The PDK used here is IHP SG13G2 with a modified .lib file: the timing, capacitance and power values were changed, while the .lef, .gds and wire RC files are unchanged. All results below are for the modified .lib, and differ from what the original PDK gives.

<file path="src/rtl/rsa_host_pkg.sv">
// rsa_host_pkg
//   Shared types and constants for the modular-power host controller.
//   - state_t          : controller FSM states
//   - REG_A0..REG_A3   : register-select codes of the register block
//   - OPERAND_BYTES    : bytes per 256-bit operand / result
//   - LOAD_BYTES       : bytes streamed in per operation (a1, a2, a3)
//   - write_sel()      : register select for a given load byte index
package rsa_host_pkg;

    typedef enum logic [2:0] {
        ST_IDLE    = 3'd0,
        ST_LOAD    = 3'd1,
        ST_START   = 3'd2,
        ST_WAIT_HI = 3'd3,
        ST_WAIT_LO = 3'd4,
        ST_READ    = 3'd5,
        ST_SEND    = 3'd6
    } state_t;

    localparam logic [1:0] REG_A0 = 2'b00;
    localparam logic [1:0] REG_A1 = 2'b01;
    localparam logic [1:0] REG_A2 = 2'b10;
    localparam logic [1:0] REG_A3 = 2'b11;

    localparam int OPERAND_BYTES = 32;
    localparam int LOAD_BYTES    = 96;

    // Bytes 0..31 go to a1, 32..63 to a2, 64..95 to a3.
    function automatic logic [1:0] write_sel(input logic [6:0] idx);
        return REG_A1 + idx[6:5];
    endfunction

endpackage

</file>
<file path="src/rtl/rsa_host_ctrl.sv">
// rsa_host_ctrl
//   Bus initiator for the 256-bit modular-power register block. Streams
//   96 operand bytes (a1, a2, a3, each LSB first) into the block, pulses
//   start, waits for the busy flag to rise and fall, then reads the 32-byte
//   result a0 and streams it out LSB first.
//
//   Optional feature macro: RSA_HOST_TIMEOUT_EN
//     defined   : each compute-wait state gives up after TIMEOUT_CYCLES,
//                 sets the sticky err output and returns to IDLE.
//     undefined : no err port, the wait states wait forever.
//
//   Ports
//     clk, reset            clock (rising edge), async active-low reset
//     in_valid/in_ready/in_data     host byte input
//     out_valid/out_ready/out_data  result byte output
//     bus_we_n, bus_oe_n, bus_start_n  active-low register-block strobes
//     bus_reg_sel, bus_addr, bus_wdata register select, byte index, data
//     bus_rdata             combinational read data from the block
//     bus_ready             block busy flag (1 while computing)
//     busy                  high whenever the FSM is not in IDLE
//     dbg_state             current FSM state (state_t encoding)
//     err                   sticky timeout flag (timeout build only)
//
//   Handshake: a byte moves on a rising edge where valid & ready are both
//   high. The source holds valid and data stable until that edge; ready may
//   change freely and never depends combinationally on valid.
module rsa_host_ctrl
    import rsa_host_pkg::*;
#(
    parameter int TIMEOUT_CYCLES = 1048576
) (
    input  logic       clk,
    input  logic       reset,
    input  logic       in_valid,
    input  logic [7:0] in_data,
    output logic       in_ready,
    output logic       out_valid,
    output logic [7:0] out_data,
    input  logic       out_ready,
    output logic       bus_we_n,
    output logic       bus_oe_n,
    output logic       bus_start_n,
    output logic [1:0] bus_reg_sel,
    output logic [4:0] bus_addr,
    output logic [7:0] bus_wdata,
    input  logic [7:0] bus_rdata,
    input  logic       bus_ready,
    output logic       busy,
    output logic [2:0] dbg_state
`ifdef RSA_HOST_TIMEOUT_EN
    ,
    output logic       err
`endif
);

    localparam logic [6:0] LAST_IDX = 7'(LOAD_BYTES - 1);
    localparam logic [4:0] LAST_K   = 5'(OPERAND_BYTES - 1);

    // The wait counter needs at least one bit.
    if (TIMEOUT_CYCLES < 2) begin : g_bad_timeout
        $error("rsa_host_ctrl: TIMEOUT_CYCLES must be at least 2");
    end

`ifdef RSA_HOST_TIMEOUT_EN
    localparam int            WAIT_W    = $clog2(TIMEOUT_CYCLES);
    localparam logic [WAIT_W-1:0] WAIT_LAST = WAIT_W'(TIMEOUT_CYCLES - 1);
    logic [WAIT_W-1:0] wait_cnt;
`endif

    state_t     state;
    logic [6:0] idx;   // next load byte index
    logic [4:0] k;     // result byte index being read/sent

    assign dbg_state = state;

    always_ff @(posedge clk or negedge reset) begin
        if (!reset) begin
            state       <= ST_IDLE;
            idx         <= 7'd0;
            k           <= 5'd0;
            in_ready    <= 1'b0;
            out_valid   <= 1'b0;
            out_data    <= 8'h00;
            bus_we_n    <= 1'b1;
            bus_oe_n    <= 1'b1;
            bus_start_n <= 1'b1;
            bus_reg_sel <= REG_A0;
            bus_addr    <= 5'd0;
            bus_wdata   <= 8'h00;
            busy        <= 1'b0;
`ifdef RSA_HOST_TIMEOUT_EN
            wait_cnt    <= '0;
            err         <= 1'b0;
`endif
        end else begin
            // Write and start strobes are single-cycle unless re-armed below.
            bus_we_n    <= 1'b1;
            bus_start_n <= 1'b1;

            case (state)
                ST_IDLE: begin
                    in_ready <= 1'b1;
                    if (in_valid && in_ready) begin
                        // First byte is idx 0: write a1[0] next cycle.
                        bus_we_n    <= 1'b0;
                        bus_reg_sel <= write_sel(7'd0);
                        bus_addr    <= 5'd0;
                        bus_wdata   <= in_data;
                        idx         <= 7'd1;
                        busy        <= 1'b1;
                        state       <= ST_LOAD;
                    end
                end

                ST_LOAD: begin
                    if (in_valid && in_ready) begin
                        bus_we_n    <= 1'b0;
                        bus_reg_sel <= write_sel(idx);
                        bus_addr    <= idx[4:0];
                        bus_wdata   <= in_data;
                        if (idx == LAST_IDX) begin
                            in_ready <= 1'b0;
                            idx      <= 7'd0;
                            state    <= ST_START;
                        end else begin
                            idx <= idx + 7'd1;
                        end
                    end
                end

                // The first START cycle carries the last write strobe; the
                // start pulse follows on the next cycle with we_n high.
                ST_START: begin
                    bus_start_n <= 1'b0;
                    bus_reg_sel <= REG_A0;
                    bus_addr    <= 5'd0;
                    state       <= ST_WAIT_HI;
`ifdef RSA_HOST_TIMEOUT_EN
                    wait_cnt    <= '0;
`endif
                end

                ST_WAIT_HI: begin
                    if (bus_ready) begin
                        state <= ST_WAIT_LO;
`ifdef RSA_HOST_TIMEOUT_EN
                        wait_cnt <= '0;
                    end else if (wait_cnt == WAIT_LAST) begin
                        err      <= 1'b1;
                        busy     <= 1'b0;
                        in_ready <= 1'b1;
                        state    <= ST_IDLE;
                    end else begin
                        wait_cnt <= wait_cnt + 1'b1;
`endif
                    end
                end

                ST_WAIT_LO: begin
                    if (!bus_ready) begin
                        // a0 is valid now: set up the read of byte 0.
                        k           <= 5'd0;
                        bus_oe_n    <= 1'b0;
                        bus_reg_sel <= REG_A0;
                        bus_addr    <= 5'd0;
                        state       <= ST_READ;
`ifdef RSA_HOST_TIMEOUT_EN
                    end else if (wait_cnt == WAIT_LAST) begin
                        err      <= 1'b1;
                        busy     <= 1'b0;
                        in_ready <= 1'b1;
                        state    <= ST_IDLE;
                    end else begin
                        wait_cnt <= wait_cnt + 1'b1;
`endif
                    end
                end

                ST_READ: begin
                    bus_oe_n  <= 1'b1;
                    out_data  <= bus_rdata;
                    out_valid <= 1'b1;
                    state     <= ST_SEND;
                end

                ST_SEND: begin
                    if (out_ready) begin
                        out_valid <= 1'b0;
                        if (k == LAST_K) begin
                            busy     <= 1'b0;
                            in_ready <= 1'b1;
                            state    <= ST_IDLE;
                        end else begin
                            k        <= k + 5'd1;
                            bus_oe_n <= 1'b0;
                            bus_addr <= k + 5'd1;
                            state    <= ST_READ;
                        end
                    end
                end

                default: begin
                    busy     <= 1'b0;
                    in_ready <= 1'b0;
                    state    <= ST_IDLE;
                end
            endcase
        end
    end

endmodule

</file>
<file path="config.mk">
export PLATFORM = ihp-sg13g2
export DESIGN_NAME = rsa_host_ctrl
export DESIGN_NICKNAME = d
export VERILOG_FILES = /design/src/rtl/rsa_host_pkg.sv /design/src/rtl/rsa_host_ctrl.sv
export SDC_FILE = /design/constraint.sdc
export NUM_CORES = 1
export LEC_CHECK = 0
export BUFFER_PORTS_ARGS = -buffer_cell sg13g2_buf_2
export CAP_MARGIN = 40
export CORE_UTILIZATION = 35
export DETAILED_ROUTE_END_ITERATION = 8
export LIB_FILES = /design/modified/sg13g2_stdcell_typ_1p20V_25C.lib
export PLACE_DENSITY = 0.54
export SYNTH_ARGS = -nofsm -noshare
export SYNTH_HDL_FRONTEND = slang
export SYNTH_SLANG_ARGS = --single-unit
</file>
<file path="constraint.sdc">
create_clock -name clk -period 4.26 [get_ports clk]
set_input_delay 0.852 -clock clk [delete_from_list [all_inputs] [get_ports clk]]
set_output_delay 0.852 -clock clk [all_outputs]
set_load 0.005 [all_outputs]
</file>
<file path="ihp-sg13g2_excerpts/config.mk">
# From ihp-sg13g2/config.mk (excerpt)
# The design's config.mk overrides what is set with ?=.
export DONT_USE_CELLS += \
sg13g2_lgcp_1 \
sg13g2_sighold \
sg13g2_slgcp_1 \
sg13g2_dfrbp_2
export MIN_ROUTING_LAYER    ?= Metal2
export MAX_ROUTING_LAYER    ?= Metal5
</file>
<file path="ihp-sg13g2_excerpts/tech.lef">
# From ihp-sg13g2/lef/sg13g2_tech.lef (excerpt)
LAYER Metal2
  TYPE ROUTING ;
  DIRECTION VERTICAL ;
  PITCH 0.48 ;
  WIDTH 0.20 ;
END Metal2
LAYER Metal3
  TYPE ROUTING ;
  DIRECTION HORIZONTAL ;
  PITCH 0.42 ;
  WIDTH 0.20 ;
END Metal3
LAYER Metal4
  TYPE ROUTING ;
  DIRECTION VERTICAL ;
  PITCH 0.48 ;
  WIDTH 0.20 ;
END Metal4
LAYER Metal5
  TYPE ROUTING ;
  DIRECTION HORIZONTAL ;
  PITCH 0.42 ;
  WIDTH 0.20 ;
END Metal5
# From ihp-sg13g2/lef/sg13g2_stdcell.lef (excerpt)
SITE CoreSite
  CLASS CORE ;
  SIZE 0.48 BY 3.78 ;
END CoreSite
</file>
<file path="ihp-sg13g2_excerpts/setRC.tcl">
# From ihp-sg13g2/setRC.tcl (excerpt)
# Resistance in kohm and capacitance in pF, per um of wire. Final timing uses extracted values instead.
set_layer_rc -layer Metal2 -resistance 2.53519E-03 -capacitance 1.69121E-04
set_layer_rc -layer Metal3 -resistance 1.54329E-03 -capacitance 1.82832E-04
set_layer_rc -layer Metal4 -resistance 6.31424E-04 -capacitance 1.66454E-04
set_layer_rc -layer Metal5 -resistance 6.84051E-04 -capacitance 8.57431E-05
set_wire_rc -signal -resistance 2.07259E-03 -capacitance 1.73072E-04
set_wire_rc -clock -resistance 2.48603E-03 -capacitance 1.44812E-04
</file>
<file path="ihp-sg13g2_excerpts/modified/cells.lib">
/* modified .lib (not the original values) */
/* Excerpt of the modified library that the flow read. Cells: for some kinds of gate, the type with
   the most instances after synthesis (run 1). It also covers part of the worst setup path after
   layout (run 1). Delay tables are given for some arcs of that path, cut to the rows and columns
   near its slews and loads. Where several tables fit an arc's edges, the slowest sets its delay;
   tables that set no delay on this path are left out. Further tables are examples, with their first
   few index points only. Other cells, attributes and tables are omitted. */
/* /design/modified/sg13g2_stdcell_typ_1p20V_25C.lib (modified) */
library (sg13g2_stdcell_typ_1p20V_25C) {
  delay_model : table_lookup;
  capacitive_load_unit (1,pf);
  leakage_power_unit : "1pW";
  time_unit : "1ns";
  voltage_unit : "1V";
  input_threshold_pct_fall : 50;
  input_threshold_pct_rise : 50;
  nom_voltage : 1.2;
  output_threshold_pct_fall : 50;
  output_threshold_pct_rise : 50;
  slew_lower_threshold_pct_fall : 20;
  slew_lower_threshold_pct_rise : 20;
  slew_upper_threshold_pct_fall : 80;
  slew_upper_threshold_pct_rise : 80;
  power_lut_template (POWER_7x7ds1) {
    variable_1 : input_transition_time;
    variable_2 : total_output_net_capacitance;
  }
  lu_table_template (TIMING_DELAY_7x7ds1) {
    variable_1 : input_net_transition;
    variable_2 : total_output_net_capacitance;
  }
  power_lut_template (passive_POWER_7x1ds1) {
    variable_1 : input_transition_time;
  }
  cell (sg13g2_a21o_1) {
    area : 12.7008;
    pin (X) {
      direction : "output";
      function : "((A1*A2)+B1)";
      timing () {
        related_pin : "B1";
        timing_sense : positive_unate;
        timing_type : combinational;
        when : "(A1 * !A2)";
        cell_rise (TIMING_DELAY_7x7ds1) {
          index_1 ("0.174, 0.3294, 0.6408");
          index_2 ("0.001, 0.0234");
          values ( \
            "0.107118, 0.176598", \
            "0.136474, 0.210662", \
            "0.176639, 0.260563" \
          );
        }
      }
    }
    pin (A1) {
      direction : "input";
      capacitance : 0.00279911;
      rise_capacitance : 0.00279128;
      fall_capacitance : 0.00280695;
    }
    pin (A2) {
      direction : "input";
      capacitance : 0.00289156;
      rise_capacitance : 0.00293693;
      fall_capacitance : 0.00284618;
    }
    pin (B1) {
      direction : "input";
      capacitance : 0.00271058;
      rise_capacitance : 0.00277684;
      fall_capacitance : 0.00264433;
    }
  }
  cell (sg13g2_a21oi_1) {
    area : 9.072;
    cell_leakage_power : 66.3967;
    pin (Y) {
      direction : "output";
      function : "!((A1*A2)+B1)";
    }
    pin (A1) {
      direction : "input";
      capacitance : 0.00310434;
      rise_capacitance : 0.0030755;
      fall_capacitance : 0.00313318;
    }
    pin (A2) {
      direction : "input";
      capacitance : 0.00314097;
      rise_capacitance : 0.00318869;
      fall_capacitance : 0.00309325;
    }
    pin (B1) {
      direction : "input";
      capacitance : 0.00296464;
      rise_capacitance : 0.00303726;
      fall_capacitance : 0.00289202;
    }
  }
  cell (sg13g2_and4_1) {
    area : 14.5152;
    cell_leakage_power : 88.1072;
    pin (X) {
      direction : "output";
      function : "(A*B*C*D)";
      timing () {
        related_pin : "A";
        timing_sense : positive_unate;
        timing_type : combinational;
        cell_rise (TIMING_DELAY_7x7ds1) {
          index_1 ("0.0186, 0.0966");
          index_2 ("0.001, 0.0234");
          values ( \
            "0.112645, 0.194683", \
            "0.142421, 0.225139" \
          );
        }
      }
    }
    pin (A) {
      direction : "input";
      capacitance : 0.00248826;
      rise_capacitance : 0.00247422;
      fall_capacitance : 0.0025023;
    }
    pin (B) {
      direction : "input";
      capacitance : 0.00262058;
      rise_capacitance : 0.00265677;
      fall_capacitance : 0.00258438;
    }
    pin (C) {
      direction : "input";
      capacitance : 0.00261575;
      rise_capacitance : 0.00266172;
      fall_capacitance : 0.00256978;
    }
    pin (D) {
      direction : "input";
      capacitance : 0.00262411;
      rise_capacitance : 0.00267999;
      fall_capacitance : 0.00256822;
    }
  }
  cell (sg13g2_buf_1) {
    area : 7.2576;
    cell_leakage_power : 99.2853;
    pin (X) {
      direction : "output";
      function : "A";
      timing () {
        related_pin : "A";
        timing_sense : positive_unate;
        timing_type : combinational;
        cell_rise (TIMING_DELAY_7x7ds1) {
          index_1 ("0.174, 0.3294");
          index_2 ("0.0234, 0.039");
          values ( \
            "0.16224, 0.203626", \
            "0.192569, 0.233877" \
          );
        }
      }
    }
    pin (A) {
      direction : "input";
      capacitance : 0.00226339;
      rise_capacitance : 0.00229273;
      fall_capacitance : 0.00223405;
    }
  }
  cell (sg13g2_dfrbpq_1) {
    area : 48.9888;
    cell_leakage_power : 571.778;
    pin (Q) {
      direction : "output";
      function : "IQ";
      timing () {
        related_pin : "CLK";
        timing_sense : non_unate;
        timing_type : rising_edge;
        cell_rise (TIMING_DELAY_7x7ds1) {
          index_1 ("0.0186, 0.0966");
          index_2 ("0.0234, 0.039");
          values ( \
            "0.365567, 0.437039", \
            "0.428508, 0.500171" \
          );
        }
      }
    }
    pin (CLK) {
      direction : "input";
      capacitance : 0.00393295;
      rise_capacitance : 0.00421648;
      fall_capacitance : 0.00360216;
      internal_power () {
        rise_power (passive_POWER_7x1ds1) {
          index_1 ("0.0186, 0.0966");
          values ( \
            "0.0213203, 0.0205748" \
          );
        }
      }
    }
    pin (D) {
      direction : "input";
      capacitance : 0.00201586;
      rise_capacitance : 0.00200153;
      fall_capacitance : 0.0020302;
    }
    pin (RESET_B) {
      direction : "input";
      capacitance : 0.00722306;
      rise_capacitance : 0.00723716;
      fall_capacitance : 0.0072113;
    }
    ff (IQ,IQN) {
      clear : "RESET_B'";
      clocked_on : "CLK";
      next_state : "D";
    }
  }
  cell (sg13g2_inv_1) {
    area : 5.4432;
    cell_leakage_power : 45.9923;
    pin (Y) {
      direction : "output";
      function : "!(A)";
      timing () {
        related_pin : "A";
        timing_sense : negative_unate;
        timing_type : combinational;
        cell_rise (TIMING_DELAY_7x7ds1) {
          index_1 ("0.0186, 0.0966, 0.174");
          index_2 ("0.001, 0.0234");
          values ( \
            "0.0236494, 0.0976314", \
            "0.0458084, 0.146486", \
            "0.0568782, 0.185185" \
          );
        }
      }
    }
    pin (A) {
      direction : "input";
      capacitance : 0.00392841;
      rise_capacitance : 0.0039993;
      fall_capacitance : 0.00385752;
    }
  }
  cell (sg13g2_mux2_1) {
    area : 18.144;
    cell_leakage_power : 140.413;
    pin (X) {
      direction : "output";
      function : "(!S*A0)+(S*A1)";
      timing () {
        related_pin : "A1";
        timing_sense : positive_unate;
        timing_type : combinational;
        cell_rise (TIMING_DELAY_7x7ds1) {
          index_1 ("0.0186, 0.0966, 0.174");
          index_2 ("0.001, 0.0234");
          values ( \
            "0.0702783, 0.139823", \
            "0.101536, 0.172635", \
            "0.122494, 0.195993" \
          );
        }
      }
      internal_power () {
        related_pin : "S";
        rise_power (POWER_7x7ds1) {
          index_1 ("0.0186, 0.0966, 0.174");
          index_2 ("0.001, 0.0234");
          values ( \
            "0.016429, 0.0171178", \
            "0.0162636, 0.0169176", \
            "0.0162072, 0.016733" \
          );
        }
      }
    }
    pin (A0) {
      direction : "input";
      capacitance : 0.00425424;
      rise_capacitance : 0.00431921;
      fall_capacitance : 0.00418926;
    }
    pin (A1) {
      direction : "input";
      capacitance : 0.00441345;
      rise_capacitance : 0.00447816;
      fall_capacitance : 0.00434875;
    }
    pin (S) {
      direction : "input";
      capacitance : 0.00772697;
      rise_capacitance : 0.00779778;
      fall_capacitance : 0.00765617;
    }
  }
  cell (sg13g2_nand2_1) {
    area : 7.2576;
    cell_leakage_power : 76.3709;
    pin (Y) {
      direction : "output";
      function : "!(A*B)";
      timing () {
        related_pin : "B";
        timing_sense : negative_unate;
        timing_type : combinational;
        cell_fall (TIMING_DELAY_7x7ds1) {
          index_1 ("0.0966, 0.174, 0.3294, 0.6408");
          index_2 ("0.0234, 0.039");
          values ( \
            "0.171662, 0.238709", \
            "0.204213, 0.274562", \
            "0.257489, 0.336642", \
            "0.340387, 0.437888" \
          );
        }
      }
    }
    pin (A) {
      direction : "input";
      capacitance : 0.00380943;
      rise_capacitance : 0.00386448;
      fall_capacitance : 0.00375437;
    }
    pin (B) {
      direction : "input";
      capacitance : 0.00393112;
      rise_capacitance : 0.00408676;
      fall_capacitance : 0.00377546;
    }
  }
  cell (sg13g2_nor2_1) {
    area : 7.2576;
    cell_leakage_power : 97.0205;
    pin (Y) {
      direction : "output";
      function : "!(A+B)";
      timing () {
        related_pin : "B";
        timing_sense : negative_unate;
        timing_type : combinational;
        cell_rise (TIMING_DELAY_7x7ds1) {
          index_1 ("0.174, 0.3294, 0.6408");
          index_2 ("0.001, 0.0234");
          values ( \
            "0.103891, 0.34758", \
            "0.128679, 0.433453", \
            "0.16205, 0.562509" \
          );
        }
      }
    }
    pin (A) {
      direction : "input";
      capacitance : 0.00307109;
      rise_capacitance : 0.0030423;
      fall_capacitance : 0.00309987;
    }
    pin (B) {
      direction : "input";
      capacitance : 0.00294825;
      rise_capacitance : 0.0030227;
      fall_capacitance : 0.00287379;
    }
  }
  cell (sg13g2_o21ai_1) {
    area : 9.072;
    cell_leakage_power : 143.103;
    pin (Y) {
      direction : "output";
      function : "!((A1+A2)*B1)";
      timing () {
        related_pin : "A1";
        timing_sense : negative_unate;
        timing_type : combinational;
        cell_rise (TIMING_DELAY_7x7ds1) {
          index_1 ("0.0186, 0.0966, 0.174");
          index_2 ("0.001, 0.0234, 0.039");
          values ( \
            "0.0581521, 0.194555, 0.287956", \
            "0.082953, 0.222748, 0.316395", \
            "0.0990791, 0.246876, 0.340865" \
          );
        }
      }
      internal_power () {
        related_pin : "B1";
        rise_power (POWER_7x7ds1) {
          index_1 ("0.0186, 0.0966");
          index_2 ("0.001, 0.0234, 0.039");
          values ( \
            "0.0022785, 0.00296946, 0.0029592", \
            "0.00207216, 0.00265191, 0.00270434" \
          );
        }
      }
    }
    pin (A1) {
      direction : "input";
      capacitance : 0.00438302;
      rise_capacitance : 0.00450343;
      fall_capacitance : 0.0042626;
    }
    pin (A2) {
      direction : "input";
      capacitance : 0.00434278;
      rise_capacitance : 0.0045858;
      fall_capacitance : 0.00409976;
    }
    pin (B1) {
      direction : "input";
      capacitance : 0.00417252;
      rise_capacitance : 0.00428951;
      fall_capacitance : 0.00405553;
    }
  }
  cell (sg13g2_or3_1) {
    area : 12.7008;
    cell_leakage_power : 90.223;
    pin (X) {
      direction : "output";
      function : "(A+B+C)";
      timing () {
        related_pin : "A";
        timing_sense : positive_unate;
        timing_type : combinational;
        cell_rise (TIMING_DELAY_7x7ds1) {
          index_1 ("0.0186, 0.0966");
          index_2 ("0.001, 0.0234, 0.039");
          values ( \
            "0.105872, 0.216803, 0.288487", \
            "0.172925, 0.284502, 0.356121" \
          );
        }
      }
    }
    pin (A) {
      direction : "input";
      capacitance : 0.00326873;
      rise_capacitance : 0.00328206;
      fall_capacitance : 0.00325541;
    }
    pin (B) {
      direction : "input";
      capacitance : 0.00318481;
      rise_capacitance : 0.00323112;
      fall_capacitance : 0.00313851;
    }
    pin (C) {
      direction : "input";
      capacitance : 0.00302788;
      rise_capacitance : 0.00314923;
      fall_capacitance : 0.00290654;
    }
  }
  cell (sg13g2_xnor2_1) {
    area : 14.5152;
    cell_leakage_power : 114.913;
    pin (Y) {
      direction : "output";
      function : "!(A^B)";
      timing () {
        related_pin : "A";
        timing_sense : non_unate;
        timing_type : combinational;
        cell_rise (TIMING_DELAY_7x7ds1) {
          index_1 ("0.0186, 0.0966, 0.174");
          index_2 ("0.001, 0.0234");
          values ( \
            "0.0538521, 0.184551", \
            "0.0811184, 0.216397", \
            "0.0980567, 0.243903" \
          );
        }
      }
    }
    pin (A) {
      direction : "input";
      capacitance : 0.00680237;
      rise_capacitance : 0.00684253;
      fall_capacitance : 0.00676221;
    }
    pin (B) {
      direction : "input";
      capacitance : 0.00615686;
      rise_capacitance : 0.00618263;
      fall_capacitance : 0.00613108;
    }
  }
}
</file>
# results with the modified .lib
## Yosys cells after proc, flatten, opt, wreduce, memory -nomap -nowiden

Index checks and enable logic that the tools add are counted.

- Bits in registers: 44

- Reductions and logical operators: 21
- $add $sub $neg: 3
- Bitwise logic cells: 2
- Eq/ne operators: 16
- Mux-type cells: 41

Operators by type and width:

| cell | count |
|---|---|
| 5-bit two-way mux | 5 |
| 5-bit case mux with 5 select lines | 1 |
| 3-bit two-way mux | 7 |
| 7-bit two-way mux | 3 |
| 3-bit case mux with 7 select lines | 1 |
| 2-bit inequality test, second input constant | 8 |
| 4-bit AND reduction | 4 |
| 1-bit two-way mux | 14 |
| 7-bit case mux with 2 select lines | 1 |
| 6-bit AND reduction | 2 |
| 5-bit case mux with 2 select lines | 1 |
| 3-bit == test, second input constant | 3 |
| 2-bit case mux with 4 select lines | 1 |
| 7-bit by 1-bit adder with 7-bit output, second input constant | 1 |
| 7-bit == test, second input constant | 1 |
| 3-bit by 2-bit == test with 1-bit output, second input constant | 2 |
| 2-bit two-way mux | 3 |
| 1-bit case mux with 3 select lines | 2 |
| 2-bit nonzero test | 3 |
| 5-bit by 1-bit adder with 5-bit output, second input constant | 1 |
| 5-bit == test, second input constant | 1 |
| 5-bit AND reduction | 1 |
| 5-bit nonzero test | 1 |
| 5-bit OR reduction | 1 |
| other kinds (13) | 15 |

## Depth between registers and ports, before layout

Gate-level depths: netlist (run 1).

- Depth in word-level cells: 4
- Depth in mapped cells: 7
- Mapped depth without buffers: 6

## Least setup slack after synthesis (run 1)

OpenSTA, ideal clock, no wires.

- Path kind: in2reg
- From: input port bus_ready
- To: register state[2] (netlist: dbg_state[2])
- Arrival: 1.637 ns
- Path slack: 2.391 ns
- Buffers on the path: 0
- Library setup time: 0.232 ns
- Cell stages on the path: 5
- Data required time: 4.028 ns
- Cell sequence: nor2_1 > nand3b_1 > nand2_1 > or3_1 > a221oi_1

- Longest elaborated chain between the ends: 2

RTL lines:

| element | RTL line | RTL |
|---|---|---|
| from (decl) | rsa_host_ctrl.sv:47 | `input logic bus_ready,` |
| 2-bit inequality test (no line) | n/a |  |
| 6-bit AND reduction (no line) (*) | n/a |  |
| to (signal assigned) | rsa_host_ctrl.sv:78 | `state <= ST_IDLE;` |
| to (signal assigned) | rsa_host_ctrl.sv:111 | `state <= ST_LOAD;` |
| to (signal assigned) | rsa_host_ctrl.sv:124 | `state <= ST_START;` |
| to (decl) | rsa_host_ctrl.sv:70 | `state_t state;` |

Mark *: on every way between the ends. The rest lies on a longest branch, timed or not.
A chain may end at the register's enable or synchronous reset.

## Worst setup path after layout (run 1)

- From: register state[2] (netlist: dbg_state[2])
- To: register bus_addr[0]

- Longest elaborated chain between the ends: 3

RTL lines:

| element | RTL line | RTL |
|---|---|---|
| 3-bit == test (tied with other cells) | rsa_host_ctrl.sv:100 | `case (state)` |
| 5-bit nonzero test (no line) / 2-bit inequality test (equally long branches) | n/a |  |
| 6-bit AND reduction (no line) | n/a |  |
| to (signal assigned) | rsa_host_ctrl.sv:119 | `bus_addr <= idx[4:0];` |
| to (signal assigned) | rsa_host_ctrl.sv:196 | `bus_addr <= k + 5'd1;` |
| to (decl) | rsa_host_ctrl.sv:44 | `output logic [4:0] bus_addr,` |

Parallel ways exist; a longest one is shown, timed or not.

## Cells and area after synthesis (run 1), for the excerpt's cell types

Cells by type:

| library cell | count | area of all instances (µm²) |
|---|---|---|
| dfrbpq_1 | 44 | 2155.5 |
| mux2_1 | 28 | 508.0 |
| o21ai_1 | 19 | 172.4 |
| nand2_1 | 19 | 137.9 |
| inv_1 | 16 | 87.1 |
| nor2_1 | 12 | 87.1 |
| a21oi_1 | 9 | 81.6 |
| a21o_1 | 6 | 76.2 |
| buf_1 | 4 | 29.0 |
| and4_1 | 3 | 43.5 |
| xnor2_1 | 3 | 43.5 |
| or3_1 | 2 | 25.4 |
| types not in the excerpt (20) | 43 | 502.4 |
| all cells | 208 | 3949.8 |

## Slew, load and delay along the final worst setup path (run 1)

With extracted wires. A load is pins plus wire; the timer also models wire resistance, so a delay can differ from the table's value at that load.

- Path kind: reg2reg
- Launch clock arrival: 0.2214 ns

Arcs:

| library cell | pins | edge in and out | wire delay to the input (ns) | input transition (ns) | output load (pF) | arc delay (ns) |
|---|---|---|---|---|---|---|
| dfrbpq_1 | CLK->Q | rise->rise | 0.0000 | 0.0538 | 0.0260 | 0.4058 |
| buf_1 | A->X | rise->rise | 0.0004 | 0.1839 | 0.0298 | 0.1809 |
| nor2b_2 | B_N->Y | rise->rise | 0.0002 | 0.1215 | 0.0318 | 0.3173 |
| nand2_1 | B->Y | rise->fall | 0.0003 | 0.2312 | 0.0335 | 0.2712 |
| nor2_1 | B->Y | fall->rise | 0.0005 | 0.2237 | 0.0145 | 0.2705 |
| a21o_1 | B1->X | rise->rise | 0.0001 | 0.2422 | 0.0061 | 0.1362 |
| mux2_1 | A1->X | rise->rise | 0.0001 | 0.0451 | 0.0050 | 0.0932 |

- Arrival: 1.8980 ns
- Data required time: 4.2891 ns
- Path slack: 2.3911 ns

# results with the modified .lib
==> results of run 1 <==
[sequential cells by signal, indices dropped and copies added (netlist names)]
signal       flops
idx              7
bus_wdata        8
bus_addr         5
out_valid        1
bus_reg_sel      2
bus_oe_n         1
bus_we_n         1
bus_start_n      1
in_ready         1
k                5
busy             1
dbg_state        3
out_data         8
[cells by family after synthesis]
kind of cell    after synthesis
buf+inv                      27
flops                        44
simple gates                 61
compound gates               42
xor+xnor                      5
mux                          29
[cell usage after synthesis]
| master | n | area (um^2) |
|---|---|---|
| dfrbpq_1 | 44 | 2160 |
| mux2_1 | 28 | 508 |
| nand2_1 | 19 | 138 |
| o21ai_1 | 19 | 172 |
| inv_1 | 16 | 87.1 |
| nor2_1 | 12 | 87.1 |
| a21oi_1 | 9 | 81.6 |
| a21o_1 | 6 | 76.2 |
| nor3_1 | 6 | 54.4 |
| a22oi_1 | 5 | 54.2 |
| nand3_1 | 5 | 45.4 |
| buf_1 | 4 | 29.0 |
| and4_1 | 3 | 43.5 |
| buf_2 | 3 | 27.2 |
| xnor2_1 | 3 | 43.5 |
| a221oi_1 | 2 | 29.0 |
| and2_1 | 2 | 18.1 |
| buf_4 | 2 | 29.0 |
| buf_8 | 2 | 47.2 |
| nand4_1 | 2 | 21.8 |
| nor4_1 | 2 | 21.8 |
| or2_1 | 2 | 18.1 |
| or3_1 | 2 | 25.4 |
| xor2_1 | 2 | 29.0 |
| a21oi_2 | 1 | 14.5 |
| mux2_2 | 1 | 20.0 |
| nand2b_1 | 1 | 9.07 |
| nand3b_1 | 1 | 12.7 |
| nor2_2 | 1 | 10.9 |
| nor2b_2 | 1 | 12.7 |
| nor3_2 | 1 | 16.3 |
| or2_2 | 1 | 10.9 |
[per-stage QoR]
stage / worst slack, ns / utilization / std cells
CTS: 2.39 / 0.422 / 277
floorplan: 2.39 / - / 208
detailed placement: 2.13 / 0.408 / 264
global route: 2.19 / 0.422 / 277
global placement: 2.18 / 0.408 / 264
finish: 2.39 / 0.422 / 277
[worst min-delay path by stage]
stage                      start           end  cells past startpoint
floorplan               bus_oe_n      bus_oe_n                      2
global placement        bus_oe_n      bus_oe_n                      2
detailed placement   out_data[2]   out_data[2]                      1
CTS                 bus_wdata[3]  bus_wdata[3]                      1
global route         out_data[4]   out_data[4]                      1
finish               out_data[6]   out_data[6]                      1
[worst max-delay path: cells and delay by family (launching register included)]
kind / cells / cell delay (ns)
AO/OA/AOI/OAI: 1 / 0.14
buffers and inverters: 1 / 0.18
flip-flops: 1 / 0.41
multiplexers: 1 / 0.09
AND/OR/NAND/NOR: 3 / 0.86
[power groups by stage]
| stage | registers (mW) | logic, mW | clock network [mW] |
|---|---|---|---|
| 2_1_floorplan | 1.58 | 0.469 | 0 |
| 3_3_place_gp | 1.60 | 0.619 | 0 |
| 3_5_place_dp | 1.60 | 0.622 | 0 |
| 4_1_cts | 1.58 | 0.627 | 0.215 |
| 5_1_grt | 1.59 | 0.670 | 0.234 |
| 6_report | 1.58 | 0.615 | 0.207 |
[cell type report]
class	instances	area [um^2]	share of cell area
sequential	44	2160	0.474
multi-input combinational	137	1570	0.346
timing repair buffer	67	581	0.128
clock buffer	9	131	0.0287
inverter	16	87.1	0.0191
clock inverter	4	21.8	0.00478
[per-layer routing]
metal,up-vias,global-route usage
Metal3,20,0.0892
Metal2,747,0.126
Metal4,0,0
Metal5,-,0
Metal1,893,-
==> impl_results.md, run 1 <==
* Run status: complete, no violations
* Total of endpoints with negative setup slack in the final report at 0
* Uppermost layer routed: Metal4
* Fin crit share at 0.439
* Highest cell delay on the worst timing path at 0.41 ns
* Most frequent standard cell in the layout excluding fill and tap cells: buf_2
* Number of placed I/O pins at 53
* Routed WL per cell at 26.6 um
* Later-pin clock latency in the skew report at 0.22 ns
* Number of warnings printed during yosys synthesis at 1
* Starting density of the core at 0.366
* Count of distinct cell types in the synthesized netlist at 32
* Total of max-cap violations at 0
* Max H-tree Level at 3
* Metal2 routed wirelength after detailed routing at 3560 um
* Fraction of synthesized area in multiplexers at 0.134
* Number of max-fanout violations in the final report at 0
* Pwr Density at 528 nW/um^2
* CTS tree: done
* Detail Route Metal3 WL at 3700 um
* Area fraction in compound gates after synthesis at 0.108
* Post-synthesis share of cell area spent on and, or, nand and nor gates at 0.138
* Via count of the first global-routing pass at about 1700
* Drt pass-1 iters at 4
* Die Ht at 141 um
* WHS at 0.472 ns
* Depth of the worst register-to-register path at 6
* Sequential share of the synthesized area at 0.546
* Worst voltage drop across the vdd grid at 6870 uV
* RePlAce Congestion at 0.467
* Final count of hold timing violations at 0
* Vias per inst at 5.99
* Port Buffers at 52
* Leakage power total at about 300 nW
* GR Overflow Total at 0
* Crit Reg-Reg Startpoint: dbg_state[2]
* Post-Syn Area at 3950 um^2
* Clock root cell: buf_4
* Upper clock frequency limit at around 540 MHz
* Detailed router's first-iteration violation count at 89
* Register clock-pin slew on the reported worst setup and hold paths at 0.05 ns
* Arr. time, crit path at 1.90 ns
* Post-route DRC violation count at 0
* Net Sw Frac at 0.185
* Synthesized instance count at 208
* Library cell contributing the largest single delay on the critical path: dfrbpq_1
* Number of buffers added by the clock tree synthesis step at 9
* First-pass GRT wire length at around 12000 um
* Detail Route Metal4 WL at 105 um
* Proportion of power drawn by flip-flops and latches at 0.657
* Number of cells upsized or downsized after cts at 0
* Cell internal pwr at 1.96 mW
* Combined global-route utilization of all metal layers at 0.0528
* Final Max Slew Viols at 0
* Kind of critical path: flip-flop to flip-flop
* Cells along the critical path: buf_1 -> nor2b_2 -> nand2_1 -> nor2_1 -> a21o_1 -> mux2_1
* Final HPWL from detailed placement at 5730 um
* Unrepaired setup endpoints after global routing: no
* NetSw at 445 uW
* Summed area of non-filler cells in the final layout at ~4600 um^2
* Reg2Reg Capture Point: bus_addr[0]
* Post-layout total power at 2.40 mW
* Synthesized-area fraction occupied by xor and xnor cells at 0.0184
* Final worst path period need at around 1.9 ns
* Post-CTS repair timing setup buffer count at 0
* Combinational cell fraction of total power at 0.256
* Synthesis-to-finish area growth at 15.2%
* Most used cells in the layout excluding fill and tap cells: buf_2 (52), dfrbpq_1 (44), mux2_1 (28), inv_1 (20)
* Measured slew at the worst slew-check pin at roughly 0.42 ns
* Register-to-register setup slack at 2.39 ns
* Worst clock skew on the final layout at 0.00754 ns
* Count of vias placed by the detailed router at 1660
* Total negative slack at 0 ns
* Number of clock sinks at 44
* Well-tap cell count at 0
* Syn Area/Cell at roughly 19 um^2
* Antenna Violating Nets Remaining at 0
* Number of buffers on the longest clock path at 2
* Die W at 141 um
* Die area at 19900 um^2
* Maximum number of pins on one net before global-route repair at 9
* Crit path launch type: flip-flop
* Crit. End Element: flip-flop
* Routed WL at around 7400 um
* Std-Cell Core Area at 10800 um^2
* Combinational family with the most area after synthesis: simple AND/OR/NAND/NOR gates
* Critical path fanouts, max at 6
* Required time of the worst setup path at ~4.3 ns
* Number of antenna violations at the first check in global routing at 0
* Net count after synthesis at 229
* Worst setup path end: bus_addr[0]
* Antenna fix cells at 0
* Count of hold buffers inserted by post-cts repair at 0
* Type of the most critical hold path: flip-flop to flip-flop
* Cell area reported after detailed placement at 4400 um^2
* Share of total power in the clock network at 0.086
* Number of cell rows at 27
* Final layout net count at a little under 300
* Launching instance or port of the critical path: dbg_state[2]
* Ratio of cells with drive above 1 in the final layout at 0.242
* Synthesized flop and latch total at 44
* Fill count at around 700
* Slew headroom at 0.831
Note: power is estimated with default switching activity, not from simulation.
==> run 2: changes to the inputs <==
- ABC_AREA: not set -> 1
- PLACE_DENSITY: 0.54 -> 0.56
- clock period: 4.26 -> 1.6 ns (I/O delays scaled with it)
# results with the modified .lib
==> impl_results.md, run 2 <==
* Number of clock sinks at 44
* Clock root cell: buf_4
* Required time of the worst setup path at about 1.6 ns
* GR Overflow Total at 0
* Die Ht at 140 um
* Routed WL at 7280 um
* Final layout net count at 337
* Detail Route Metal3 WL at 2990 um
* Final count of hold timing violations at 0
* Post-Route Utilization at 0.439
* Area fraction in compound gates after synthesis at 0.114
* Type of the most critical hold path: input port to flip-flop
* Worst setup path end: bus_wdata[6]
* Pwr Density at 1310 nW/um^2
* Number of max-fanout violations in the final report at 0
* Count of vias placed by the detailed router at 1754
* Reg2Reg Capture Point: bus_wdata[6]
* Number of buffers added by the clock tree synthesis step at 9
* Worst voltage drop across the vdd grid at 21400 uV
* Register clock-pin slew on the reported worst setup and hold paths at 0.06 ns
* Share of Yosys cell area claimed by the top area cell type at 0.556
* Antenna Violating Nets Remaining at 0
* Metal2 routed wirelength after detailed routing at 4120 um
* Cell with the most instances after synthesis: dfrbpq_1
* Total of endpoints with negative setup slack in the final report at 0
* Ratio of cells with drive above 1 in the final layout at 0.258
* First-pass GRT wire length at 11500 um
* Post-synthesis share of cell area spent on and, or, nand and nor gates at 0.188
* Detailed router's first-iteration violation count at 74
* Count of distinct cell types in the synthesized netlist at 27
* Launching instance or port of the critical path: dbg_state[1]
* Synthesized instance count at 228
* Std-Cell Core Area at 10700 um^2
* Maximum number of pins on one net before global-route repair at 9
* Synthesis-to-finish area growth at 20.9%
* Synthesized-area fraction occupied by xor and xnor cells at 0.00374
* Syn Area/Cell at between 15 and 20 um^2
* Number of cell rows at 27
* Crit Reg-Reg Startpoint: dbg_state[1]
* Most frequent standard cell in the layout excluding fill and tap cells: buf_2
* Vias per inst at 5.52
* Number of placed I/O pins at 53
* Fraction of synthesized area in multiplexers at 0.0749
* Placed cells at 304
* Die area at just under 20000 um^2
* Final HPWL from detailed placement at 5770 um
* Routed WL per cell at 22.9 um
* Count of hold buffers inserted by post-cts repair at 0
* Ranking of synthesized cells by area: dfrbpq_1 (56%), mux2_1 (7.5%), nand2_1 (7.5%)
* Depth of the worst register-to-register path at 7
* Post-Syn Area at 3880 um^2
* Non-filler instance count after layout at 318
* Sequential share of the synthesized area at 0.556
* Number of warnings printed during yosys synthesis at 1
* Net count after synthesis at 249
* Number of antenna violations at the first check in global routing at 0
* Measured slew at the worst slew-check pin at 0.303 ns
* Kind of critical path: flip-flop to flip-flop
* Crit. End Element: flip-flop
* WHS at 0.313 ns
* Total of max-cap violations at 0
* Number of buffers on the longest clock path at 2
* Critical path fanouts, max at 7
* Biggest registers after layout: bus_wdata (8), out_data (8), idx (7)
* Most used cells in the layout excluding fill and tap cells: buf_2 (55), dfrbpq_1 (42), nand2_1 (40), inv_1 (30), o21ai_1 (27)
* Most common library cells after synthesis: dfrbpq_1 (44), nand2_1 (40), o21ai_1 (27)
* Run status: complete, no violations
* Combined global-route utilization of all metal layers at 0.0522
* Well-tap cell count at 0
* Arr. time, crit path at 1.51 ns
* Final Max Slew Viols at 0
* Drt pass-1 iters at 4
* Antenna fix cells at 0
* RePlAce Congestion at 0.473
* CTS tree: done
* Total negative slack at 0 ns
* Detail Route Metal4 WL at 132 um
* Unrepaired setup endpoints after global routing: no
* Most used flip-flop cell after synthesis: dfrbpq_1
* Leakage power total at 293 nW
* Hold Path Origin: in_data[0]
* Cell type contributing the most total cell area after synthesis: dfrbpq_1
* Combinational family with the most area after synthesis: simple AND/OR/NAND/NOR gates
* Die W at 140 um
* Later-pin clock latency in the skew report at 0.22 ns
* Crit path launch type: flip-flop
* Port Buffers at 52
* Slew headroom at 0.879
* Worst clock skew on the final layout at 0.00869 ns
* Final worst path period need at 1.49 ns
* Via count of the first global-routing pass at 1901
* Starting density of the core at 0.363
* Post-route DRC violation count at 0
* Upper clock frequency limit at 673 MHz
* Register-to-register setup slack at 0.11 ns
* Synthesized flop and latch total at 44
* Max H-tree Level at 3
* Fin crit share at 0.929
[run 2: changes by cell type after synthesis, moves of 3 or more]
cell	before	now
a22oi_1	5	1
and3_1	0	4
o21ai_1	19	27
nor3_1	6	2
inv_1	16	26
and4_1	3	0
a21oi_1	9	16
nand2_1	19	40
xnor2_1	3	0
nand3_1	5	13
a21o_1	6	1
mux2_1	28	16
nand2_2	0	8
[run 2: what timing repair did]
item	in CTS	in global routing
setup buffers	0	1
pin swaps	0	1
endpoints found under the setup margin	4	19
resized for setup	1	3
[run 2: layer usage]
layer,vias up,part of all wire,global-route usage
Metal4,2,0.018,0
Metal2,757,0.57,0.136
Metal5,-,0.0051,0
Metal1,970,-,-
Metal3,25,0.41,0.0795
[run 2: final cells by class]
| cell class | count | area [um^2] |
|---|---|---|
| Clock buffer | 9 | 131 |
| Timing Repair Buffer | 84 | 740 |
| Inverter | 27 | 152 |
| Sequential cell | 44 | 2160 |
| Fill cell | 687 | 5990 |
| Multi-Input combinational cell | 150 | 1480 |
| Clock inverter | 4 | 21.8 |
[run 2: worst min-delay path by stage]
| stage | slack [ns] | cells past startpoint | endpoint |
|---|---|---|---|
| after floorplan | 0.42 | 2 | bus_reg_sel[1] |
| after global placement | 0.43 | 2 | bus_reg_sel[1] |
| after detailed placement | 0.43 | 2 | bus_reg_sel[1] |
| after CTS | 0.30 | 2 | bus_wdata[0] |
| after global routing | 0.29 | 2 | bus_wdata[2] |
| final | 0.31 | 2 | bus_wdata[0] |
[run 2: through the flow]
stage / total power [mW] / setup WS (ns) / area, um^2
finish: 6.13 / 0.114 / 4690
floorplan: 5.10 / 0.101 / 3880
detailed placement: 5.62 / 0.0252 / 4510
global route: 6.36 / 0.0239 / 4690
CTS: 6.16 / 0.0510 / 4660
global placement: 5.60 / 0.102 / 4510
[run 2: logic make-up (layout without fill, tap and decap cells)]
family | Yosys count | in the layout
AO/OA/AOI/OAI | 47 | 47
XOR/XNOR | 1 | 1
buffers and inverters | 34 | 124
flip-flops | 44 | 44
multiplexers | 16 | 16
AND/OR/NAND/NOR | 86 | 86
[run 2: worst max-delay path, stage by stage (launching register included)]
cell and delay, ns:
dfrbpq_2 0.38, inv_1 0.13, nand2_2 0.13, nor2_2 0.12, buf_8 0.10, buf_1 0.10
buf_2 0.15, mux2_1 0.17
[run 2: report_power, final]
group          switching [mW]  internal, mW
Clock                   0.302         0.251
Sequential              0.176          4.00
Combinational           0.631         0.771
